### src/rtl/des_perm_pipe.sv
// Elastic DES bit-permutation pipeline: bypass, IP, IP^-1 or half-swap + IP^-1
// applied per 64-bit lane, behind a valid/ready handshake with backpressure.
module des_perm_pipe #(
  parameter int unsigned LANES      = 1,
  parameter int unsigned PIPE_DEPTH = 2,
  parameter int unsigned CNT_W      = 32
) (
  input  logic                  clk,
  input  logic                  rst_n,
  input  logic                  in_valid,
  output logic                  in_ready,
  input  logic [1:0]            in_mode,
  input  logic [64*LANES-1:0]   in_data,
  output logic                  out_valid,
  input  logic                  out_ready,
  output logic [1:0]            out_mode,
  output logic [64*LANES-1:0]   out_data,
  output logic                  busy,
  output logic [CNT_W-1:0]      beat_cnt
);

  localparam int unsigned DW   = 64 * LANES;
  localparam int unsigned LAST = PIPE_DEPTH - 1;

  // Table entries are FIPS 46-3 bit numbers: DES bit 1 is lane bit 63.
  localparam int unsigned IP_TAB [64] = '{
    58, 50, 42, 34, 26, 18, 10,  2,
    60, 52, 44, 36, 28, 20, 12,  4,
    62, 54, 46, 38, 30, 22, 14,  6,
    64, 56, 48, 40, 32, 24, 16,  8,
    57, 49, 41, 33, 25, 17,  9,  1,
    59, 51, 43, 35, 27, 19, 11,  3,
    61, 53, 45, 37, 29, 21, 13,  5,
    63, 55, 47, 39, 31, 23, 15,  7
  };

  localparam int unsigned IPI_TAB [64] = '{
    40,  8, 48, 16, 56, 24, 64, 32,
    39,  7, 47, 15, 55, 23, 63, 31,
    38,  6, 46, 14, 54, 22, 62, 30,
    37,  5, 45, 13, 53, 21, 61, 29,
    36,  4, 44, 12, 52, 20, 60, 28,
    35,  3, 43, 11, 51, 19, 59, 27,
    34,  2, 42, 10, 50, 18, 58, 26,
    33,  1, 41,  9, 49, 17, 57, 25
  };

  function automatic logic [63:0] permute(input logic [63:0] x, input logic inv);
    logic [63:0] y;
    y = '0;
    for (int j = 0; j < 64; j++) begin
      if (inv) y[6'(63 - j)] = x[6'(64 - IPI_TAB[j])];
      else     y[6'(63 - j)] = x[6'(64 - IP_TAB[j])];
    end
    return y;
  endfunction

  // Mode 11 swaps halves so L16R16 from the rounds becomes R16L16 before IP^-1.
  function automatic logic [63:0] lane_perm(input logic [63:0] x, input logic [1:0] m);
    logic [63:0] y;
    case (m)
      2'b00:   y = x;
      2'b01:   y = permute(x, 1'b0);
      2'b10:   y = permute(x, 1'b1);
      default: y = permute({x[31:0], x[63:32]}, 1'b1);
    endcase
    return y;
  endfunction

  logic [DW-1:0] w_perm;
  logic          w_adv   [PIPE_DEPTH];
  logic          w_busy;

  logic          r_valid [PIPE_DEPTH];
  logic [DW-1:0] r_data  [PIPE_DEPTH];
  logic [1:0]    r_mode  [PIPE_DEPTH];
  logic [CNT_W-1:0] r_cnt;

  for (genvar g = 0; g < int'(LANES); g++) begin : g_lane
    assign w_perm[64*g +: 64] = lane_perm(in_data[64*g +: 64], in_mode);
  end

  // A stage can load when it or any stage after it is empty, or the sink takes.
  always_comb begin
    for (int s = 0; s < int'(PIPE_DEPTH); s++) begin
      w_adv[s] = out_ready;
      for (int t = s; t < int'(PIPE_DEPTH); t++) begin
        if (!r_valid[t]) w_adv[s] = 1'b1;
      end
    end
  end

  always_comb begin
    w_busy = 1'b0;
    for (int s = 0; s < int'(PIPE_DEPTH); s++) begin
      w_busy = w_busy | r_valid[s];
    end
  end

  always_ff @(posedge clk) begin
    if (!rst_n) begin
      r_cnt <= '0;
      for (int s = 0; s < int'(PIPE_DEPTH); s++) begin
        r_valid[s] <= 1'b0;
        r_data[s]  <= '0;
        r_mode[s]  <= '0;
      end
    end else begin
      if (w_adv[0]) begin
        r_valid[0] <= in_valid;
        if (in_valid) begin
          r_data[0] <= w_perm;
          r_mode[0] <= in_mode;
        end
      end
      for (int s = 1; s < int'(PIPE_DEPTH); s++) begin
        if (w_adv[s]) begin
          r_valid[s] <= r_valid[s-1];
          if (r_valid[s-1]) begin
            r_data[s] <= r_data[s-1];
            r_mode[s] <= r_mode[s-1];
          end
        end
      end
      if (r_valid[LAST] && out_ready) r_cnt <= r_cnt + CNT_W'(1);
    end
  end

  assign in_ready  = rst_n && w_adv[0];
  assign out_valid = r_valid[LAST];
  assign out_data  = r_data[LAST];
  assign out_mode  = r_mode[LAST];
  assign busy      = w_busy;
  assign beat_cnt  = r_cnt;

endmodule

### config.mk
export PLATFORM = ihp-sg13g2
export DESIGN_NAME = des_perm_pipe
export DESIGN_NICKNAME = d
export VERILOG_FILES = /design/src/rtl/des_perm_pipe.sv
export SDC_FILE = /design/constraint.sdc
export NUM_CORES = 1
export LEC_CHECK = 0
export ABC_AREA = 0
export BUFFER_PORTS_ARGS = -buffer_cell sg13g2_buf_2
export CORE_ASPECT_RATIO = 0.8
export CORE_MARGIN = 25
export CORE_UTILIZATION = 43
export DETAILED_ROUTE_END_ITERATION = 6
export PLACE_DENSITY = 0.69
export SYNTH_ARGS = -nofsm -noshare
export SYNTH_HDL_FRONTEND = slang
export SYNTH_SLANG_ARGS = --single-unit
export TNS_END_PERCENT = 5
### constraint.sdc
create_clock -name clk -period 1.45 [get_ports clk]
set_input_delay 0.2175 -clock clk [delete_from_list [all_inputs] [get_ports clk]]
set_output_delay 0.2175 -clock clk [all_outputs]
set_load 0.005 [all_outputs]
==> flow_metrics.tcl, run 1 <==
set metrics [dict create \
    outcome "finished with violations" \
    violations "fanout limit" \
    ys_types 31 \
    finalPower_w 0.0118 \
    grt_overflow 0 \
    wire_per_inst_um 28.6 \
    fin_setup_tns_ps 0 \
    netlist_instances 750 \
    crit_fanout 6 \
    rows 42 \
    cp.arrival_ps 1590 \
    ant_nets 0 \
    clkPwrFrac 0.407 \
    ys_seq_area_frac 0.571 \
    slew_violations 0 \
    switching_share 0.158 \
    cap_violations 0 \
    root_buffer "buf_8" \
    holdCritPathClass "in2reg" \
    die_y_um 213 \
    finalCritPeriodShare 0.923 \
    dr.pass1.iters 4 \
    worst_pin_slew_ps 295 \
    ir_worst_vdd_uv 10000 \
    clk_latency_ps 370 \
    yosys_warnings 1 \
    die_w_um 254 \
    place.gp.congestion 0.525 \
    syn_to_final_growth_pct 28.7 \
    port_buffers 170 \
    synthFlopType "dfrbpq_1" \
    final_util 0.569 \
    grt_start_max_net_pins 17 \
    start_util 0.442 \
    grt_usage 0.0763 \
    cts_made_buffers 49 \
    maxSlewHeadroom 0.882 \
    power_density_nw_per_um2 641 \
    via_count 5908 \
    grt_pass1_wl_mm 46.2 \
    dieArea_sq_um 54000 \
    finClkSkew_ps 5.39 \
    crit_required_ps 1700 \
    avgSynthCellArea_sq_um 19.0 \
    synthTopCellsByArea "dfrbpq_1, a22oi_1, mux4_1" \
    yosys.area.top_type "dfrbpq_1" \
    fin_nets 1175 \
    fanout_violations 1 \
    antenna_found_initial 0 \
    p_leak_nw 980 \
    pwr-share-seq 0.545 \
    cts_sinks 166 \
    combPwrFrac 0.048 \
    tap-cell-count 0 \
    core_sq_um 32200 \
    worstSetupPathType "reg2reg" \
    pin_count 171 \
    crit_path_end_kind "register" \
    drive_above_1_share 0.230 \
    fin_crit_ps 1340 \
    synth.cell_area_sq_um 14200 \
    grt_pass1_vias 6257 \
    drt_wl_total_mm 31.7 \
    slowest_stage "dfrbpq_1" \
    finalHoldViolCount 0 \
    startpoint_type "register" \
    setup_violations 0 \
    netlist.area_leader.share 0.571 \
    path_cells "and4_1 > nand4_1 > buf_4 > buf_1 > nor4_2 > mux2_1" \
    cts_tree "done" \
    clk_pin_slew_ps 30 \
    switchingPower_w 0.00186 \
    viasPerCell 5.33 \
    fmax_mhz 747 \
    ys_seq_elements 166 \
    fin_area_sq_um 18300 \
    slowest_delay_ps 250 \
    drc 0 \
    diodes 0 \
    clk_path_buf_depth 3 \
    drt_iter0_drc 260 \
    power.internal_w 0.00990 \
    htree_levels 5 \
    dpl-instance-area_sq_um 16800 \
    rsz0062_at_grt "no" \
    dp_hpwl_mm 25.6 \
]
cell usage in the layout, fill, tap and decap left out, types with 11 or more instances in the layout:
master    netlist  routed
mux2_1         20      20
buf_16          0      16
a22oi_1       131     131
nand2_1        11      11
buf_8           1      37
tiehi           1     166
mux4_1         30      30
buf_2          29     186
and2_1         21      21
inv_1         142     148
nor2_1         32      32
buf_1          86      64
dfrbpq_1      166     165
worst max-delay path, delay by kind of cell (launching register included):
family | cells | cell delay (ps)
buffers and inverters | 2 | 270
DFF | 1 | 250
muxes | 1 | 190
and+or+nand+nor | 3 | 520
metal layers:
metal | share of wire | routed length (um) | global-route usage
Metal3 | 0.44 | 13800 | 0.123
Metal5 | 0 | 0 | 0
Metal4 | 0.021 | 677 | 0.00162
Metal2 | 0.54 | 17200 | 0.189
final cells by class:
type                            count  area (sq um)
Fill cell                        1740         13900
Timing Repair Buffer              258          2310
Multi-Input combinational cell    321          4370
Sequential cell                   166          8130
Tie cell                          166          1200
Clock inverter                      6          32.7
Inverter                          143           780
Clock buffer                       49          1500
cells by family after synthesis:
group,Yosys count,share of synthesized area
buffers and inverters,262,0.122
DFF,166,0.571
AOI/OAI and AO/OA,148,0.111
and+or+nand+nor,114,0.0806
muxes,50,0.106
xor gates and xnor gates,9,0.00917
other,1,0.000510
power groups by stage:
stage / combinational, W / clock, W / sequential, W
3_3_place_gp: 0.000543 / 0 / 0.00646
5_1_grt: 0.000619 / 0.00504 / 0.00642
2_1_floorplan: 0.000335 / 0 / 0.00644
3_5_place_dp: 0.000551 / 0 / 0.00646
4_1_cts: 0.000555 / 0.00485 / 0.00641
6_report: 0.000564 / 0.00478 / 0.00641
final timing paths:
path                               startpoint              to  slack, ps  cells past startpoint
worst min register to register  r_data[0][58]  r_data[0][122]        300                      2
worst max-delay path              beat_cnt[3]    beat_cnt[25]        110                      6
worst min-delay path              in_data[40]   r_data[0][40]         30                      3
worst max register to register    beat_cnt[3]    beat_cnt[25]        110                      6
sequential cells by signal, indices dropped and copies added (netlist names):
name,count
beat_cnt,32
r_data,128
r_mode,4
r_valid,2
Yosys cell counts, drive strengths merged, types with 4 or more instances:
cell / count
nor3: 9
nand3: 7
a22oi: 131
nor4: 9
nand2: 12
nand4: 6
inv: 143
or3: 4
and4: 6
dfrbpq: 166
nor2: 32
buf: 119
a21oi: 9
mux4: 30
and2: 21
o21ai: 7
xor2: 7
mux2: 20
stage by stage:
stage | setup slack [ps] | hold WS (ps) | cells
6_report | 111 | 28.0 | 1109
3_5_place_dp | 68.9 | 291 | 1053
5_1_grt | 31.4 | 0.602 | 1109
2_1_floorplan | 311 | 277 | 915
4_1_cts | 45.4 | 2.52 | 1108
3_3_place_gp | 114 | 281 | 1052
repair_timing:
| action | 4_1_cts | 5_1_grt |
|---|---|---|
| setup buffers | 0 | 0 |
| hold buffers | 0 | 1 |
| hold endpoints to repair | 0 | 1 |
| resized for setup | 0 | 2 |
| setup endpoints to repair | 0 | 8 |
No activity file was read; power rests on OpenSTA's default activity.
==> inputs of run 2 (changes only) <==
--- a/config.mk
+++ b/config.mk
@@ -6,12 +6,13 @@
 export NUM_CORES = 1
 export LEC_CHECK = 0
 export ABC_AREA = 0
-export BUFFER_PORTS_ARGS = -buffer_cell sg13g2_buf_2
+export BUFFER_PORTS_ARGS = -buffer_cell sg13g2_buf_1
 export CORE_ASPECT_RATIO = 0.8
 export CORE_MARGIN = 25
 export CORE_UTILIZATION = 43
 export DETAILED_ROUTE_END_ITERATION = 6
 export PLACE_DENSITY = 0.69
+export SKIP_CTS_REPAIR_TIMING = 1
 export SYNTH_ARGS = -nofsm -noshare
 export SYNTH_HDL_FRONTEND = slang
 export SYNTH_SLANG_ARGS = --single-unit
==> run 2 against run 1 <==
  * The flow still finishes with violations (fanout limit)
  * First-iteration DRC count rose by 22%
  * Sequential power barely moved
  * Clock skew rose by 3.4 ps
  * Largest power group unchanged
  * Core utilization fell by 1.0 points
  * Power barely moved
  * Die area did not move
  * Fmax rose by 1.8%
  * Flip-flop and latch count did not move
  * Via count rose by 1.0%
  * Largest cell class unchanged
  * Routed wire length rose by 0.22%
  * Highest routed layer is now Metal5
  * Clock power barely moved
==> flow_metrics.tcl, run 2 (same netlist as run 1, synthesis figures left out) <==
set metrics [dict create \
    outcome "finished with violations" \
    violations "fanout limit" \
    drc 0 \
    wire_per_inst_um 28.6 \
    crit_path_end_kind "register" \
    port_buffers 170 \
    crit-reg2reg-launch "r_valid[0][1]" \
    clk_path_buf_depth 3 \
    grt_start_max_net_pins 17 \
    metal2_length_mm 17.6 \
    slew_violations 0 \
    crit_fanout 8 \
    htree_levels 5 \
    final_common_cell "buf_1" \
    syn_to_final_growth_pct 26.4 \
    ant_nets 0 \
    combPwrFrac 0.045 \
    drt_wl_total_mm 31.8 \
    grt_overflow 0 \
    cp.arrival_ps 1560 \
    clkPwrFrac 0.409 \
    ir_worst_vdd_uv 11600 \
    startpoint "r_valid[0][1]" \
    fanout_violations 1 \
    place.gp.congestion 0.528 \
    setup_violations 0 \
    die_w_um 254 \
    ff2ff_path_depth 5 \
    rsz0062_at_grt "no" \
    worst_pin_slew_ps 306 \
    crit_required_ps 1700 \
    regMostFlops "r_data" \
    diodes 0 \
    dr_wl_metal3_mm 13.8 \
    core_sq_um 32200 \
    clk_pin_slew_ps 30 \
    final_util 0.559 \
    start_util 0.442 \
    viasPerCell 5.38 \
    root_buffer "buf_8" \
    grt_pass1_vias 6288 \
    switchingPower_w 0.00189 \
    pwr-share-seq 0.545 \
    largest_reg_flops 128 \
    drive_above_1_share 0.0757 \
    fin_nets 1176 \
    switching_share 0.161 \
    finalCritPeriodShare 0.907 \
    cts_sinks 166 \
    die_y_um 213 \
    grt_usage 0.0770 \
    worstReg2RegEnd "beat_cnt[28]" \
    rows 42 \
    cp-endpoint "beat_cnt[28]" \
    routed-wl-metal4_um 401 \
    dieArea_sq_um 54000 \
    startpoint_type "register" \
    fmax_mhz 761 \
    fin_setup_tns_ps 0 \
    finalHoldViolCount 0 \
    power_density_nw_per_um2 653 \
    drt_iter0_drc 317 \
    worstSetupPathType "reg2reg" \
    cts_tree "done" \
    clk_latency_ps 370 \
    p_leak_nw 983 \
    dp_hpwl_mm 25.6 \
    rrSetupSlack_ps 140 \
    antenna_found_initial 0 \
    maxSlewHeadroom 0.878 \
    via_count 5968 \
    dr.pass1.iters 4 \
    most-common-layout-cells "buf_1, dfrbpq_1, tiehi, inv_1, a22oi_1" \
    cts_made_buffers 49 \
    cap_violations 0 \
    tap-cell-count 0 \
    holdCritPathClass "in2reg" \
    grt_pass1_wl_mm 46.7 \
    power.internal_w 0.00986 \
    finClkSkew_ps 8.80 \
    fin_crit_ps 1310 \
    pin_count 171 \
]
==> run 2: worst min path at each step <==
stage                  startpoint             end  slack (ps)  cells after the start
finish                in_data[34]   r_data[0][34]          20                      3
global route          in_data[42]   r_data[0][42]         0.4                      3
CTS                   in_data[50]   r_data[0][50]         -10                      3
detailed placement  r_data[0][44]  r_data[0][108]         290                      2
global placement    r_data[0][47]  r_data[0][111]         290                      2
floorplan           r_data[0][18]   r_data[0][82]         280                      2
==> run 2: through the flow <==
| step | power [W] | instances | setup slack [ps] | hold slack [ps] | instance area (sq um) |
|---|---|---|---|---|---|
| 2_1_floorplan | 0.00678 | 915 | 311 | 277 | 15400 |
| 3_3_place_gp | 0.00697 | 1052 | 98.2 | 285 | 16400 |
| 3_5_place_dp | 0.00698 | 1052 | 77.9 | 291 | 16400 |
| 4_1_cts | 0.0118 | 1107 | 46.4 | -9.51 | 18000 |
| 5_1_grt | 0.0121 | 1110 | 71.7 | 0.366 | 18000 |
| 6_report | 0.0118 | 1110 | 135 | 23.9 | 18000 |
==> run 2: layer usage <==
metal	GRT usage	vias up	part of all wire
Metal3	0.121	97	0.43
Metal2	0.196	2644	0.55
Metal1	-	3222	-
Metal4	0	5	0.013
Metal5	0	-	0.00041
==> run 2: power groups by stage <==
stage / registers [W] / logic, W / clock network [W]
after floorplan: 0.00644 / 0.000335 / 0
after global placement: 0.00646 / 0.000511 / 0
after detailed placement: 0.00646 / 0.000518 / 0
after CTS: 0.00641 / 0.000522 / 0.00486
after global routing: 0.00642 / 0.000591 / 0.00505
final: 0.00641 / 0.000534 / 0.00481
==> run 2: worst max-delay path: stages, from the launching register on <==
cell and delay, ps:
dfrbpq_1 250, and4_1 240, buf_1 130, nand2_2 180, nor4_2 200, mux2_1 190
==> run 2: final cells by class <==
| type | count | area, sq um |
|---|---|---|
| Tie cell | 166 | 1200 |
| Sequential cell | 166 | 8130 |
| Inverter | 143 | 780 |
| Timing Repair Buffer | 259 | 1980 |
| Clock buffer | 49 | 1500 |
| Clock inverter | 6 | 32.7 |
| Multi-Input combinational cell | 321 | 4370 |
| Fill cell | 1768 | 14200 |
==> inputs of run 3 (changes only) <==
--- a/config.mk
+++ b/config.mk
@@ -11,7 +11,8 @@
 export CORE_MARGIN = 25
 export CORE_UTILIZATION = 43
 export DETAILED_ROUTE_END_ITERATION = 6
-export PLACE_DENSITY = 0.69
+export PLACE_DENSITY = 0.7
+export SETUP_SLACK_MARGIN = 0.2
 export SKIP_CTS_REPAIR_TIMING = 1
 export SYNTH_ARGS = -nofsm -noshare
 export SYNTH_HDL_FRONTEND = slang
==> run 3 against run 2 <==
  * Cell area increased by 0.95%
  * Routed wire length decreased by 0.27%
  * Non-clock buffer count increased by 11
  * Largest cell class unchanged
  * Combinational power increased by 0.9%
  * The flow still finishes with violations (fanout limit)
  * Fmax increased by 6.7%
==> flow_metrics.tcl, run 3 (same netlist as run 1, synthesis figures left out) <==
set metrics [dict create \
    power.internal_w 0.00987 \
    setup_violations 0 \
    switchingPower_w 0.00185 \
    grt_overflow 0 \
    rsz0062_at_grt "yes" \
    crit_fanout 7 \
    rrSetupSlack_ps 220 \
    cp.arrival_ps 1480 \
    port_buffers 170 \
    seq_area_sq_um 8150 \
    tap-cell-count 0 \
    ir_worst_vdd_uv 7860 \
    n_fill_cell 1734 \
    die_w_um 254 \
    ff2ff_path_depth 6 \
    slew_violations 0 \
    root_buffer "buf_8" \
    pwr-share-seq 0.547 \
    finalPower_w 0.0117 \
    finClkSkew_ps 6.45 \
    multi_input_area_sq_um 4380 \
    ant_nets 0 \
    place.gp.congestion 0.526 \
    clkPwrFrac 0.407 \
    grt_pass1_wl_mm 46.5 \
    fin_area_sq_um 18200 \
    worst_hold_slack_ps 28.9 \
    via_count 5929 \
    routed-wl-metal4_um 597 \
    cts_sinks 166 \
    grt_usage 0.0769 \
    rows 42 \
    fin_crit_ps 1230 \
    grt_pass1_vias 6365 \
    final_common_cell "buf_1" \
    min_from "in_data[50]" \
    worst_pin_slew_ps 288 \
    dp_hpwl_mm 25.7 \
    syn_to_final_growth_pct 27.6 \
    worstSetupPathType "reg2reg" \
    antenna_found_initial 0 \
    p_leak_nw 981 \
    startpoint "beat_cnt[5]" \
    startpoint_type "register" \
    outcome "finished with violations" \
    crit-reg2reg-launch "beat_cnt[5]" \
    combPwrFrac 0.046 \
    metal2_length_mm 17.1 \
    dpl-instance-area_sq_um 16500 \
    htree_levels 5 \
    dieArea_sq_um 54000 \
    switching_share 0.158 \
    diodes 0 \
    power_density_nw_per_um2 645 \
    most-common-layout-cells "buf_1, tiehi, dfrbpq_1, inv_1, a22oi_1" \
    cts_made_buffers 49 \
    dr_wl_metal3_mm 14.0 \
    worstReg2RegEnd "beat_cnt[24]" \
    start_util 0.442 \
    crit_path_end_kind "register" \
    drt_iter0_drc 277 \
    fin_nets 1187 \
    dpl.cell_count 1053 \
    maxSlewHeadroom 0.885 \
    min_to "r_data[0][50]" \
    drc 0 \
    wire_per_inst_um 28.3 \
    finalHoldViolCount 0 \
    cts_tree "done" \
    fmax_mhz 812 \
    holdCritPathClass "in2reg" \
    top_layer "Metal4" \
    hold_path_depth 3 \
    grt_start_max_net_pins 17 \
    cap_violations 0 \
    drt_wl_total_mm 31.7 \
    finalCritPeriodShare 0.850 \
    fin_setup_tns_ps 0 \
    dr.pass1.iters 4 \
    fanout_violations 1 \
    viasPerCell 5.29 \
    regMostFlops "r_data" \
    die_y_um 213 \
    drive_above_1_share 0.0901 \
    clk_path_buf_depth 3 \
    crit_required_ps 1700 \
    largest_reg_flops 128 \
    core_sq_um 32200 \
    pin_count 171 \
    clk_latency_ps 370 \
    clk_pin_slew_ps 30 \
    violations "fanout limit" \
    layout.cells.non_filler 1121 \
]
## run 3: per-stage QoR
step / worst slack [ps] / utilization
4_1_cts: 51.6 / 0.559
5_1_grt: 162 / 0.564
3_5_place_dp: 106 / 0.511
3_3_place_gp: 126 / 0.511
6_report: 218 / 0.564
2_1_floorplan: 311 / -
## run 3: power groups by stage
| stage | Combinational (W) | Sequential (W) | Clock [W] |
|---|---|---|---|
| 4_1_cts | 0.000532 | 0.00641 | 0.00483 |
| 2_1_floorplan | 0.000335 | 0.00644 | 0 |
| 3_5_place_dp | 0.000529 | 0.00646 | 0 |
| 6_report | 0.000539 | 0.00641 | 0.00477 |
| 5_1_grt | 0.000598 | 0.00642 | 0.00503 |
| 3_3_place_gp | 0.000521 | 0.00646 | 0 |
## run 3: final cells by class
cell class,instances,area share
repair buffers,270,0.117
clock inverters,6,0.00180
inverters,143,0.0429
tie cells,166,0.0663
clock buffers,49,0.0828
flip-flops and latches,166,0.449
multi-input cells,321,0.241
## run 3: worst max-delay path by stage
stage	depth (start not counted)	endpoint	slack [ps]
2_1_floorplan	6	beat_cnt[31]	310
3_3_place_gp	7	beat_cnt[21]	130
3_5_place_dp	6	beat_cnt[27]	110
4_1_cts	4	in_ready	50
5_1_grt	7	r_data[0][17]	160
6_report	6	beat_cnt[24]	220
## run 3: critical path, stage by stage, from the launching register on
cell,delay [ps]
dfrbpq_2,210
and4_1,190
nand4_1,130
buf_4,130
buf_1,120
nor3_1,140
mux2_1,190
## run 3: per-layer routing
layer   track usage  vias to the layer above
Metal5            0                        -
Metal4      0.00211                        0
Metal3        0.125                       61
Metal2        0.187                     2622
Metal1            -                     3246
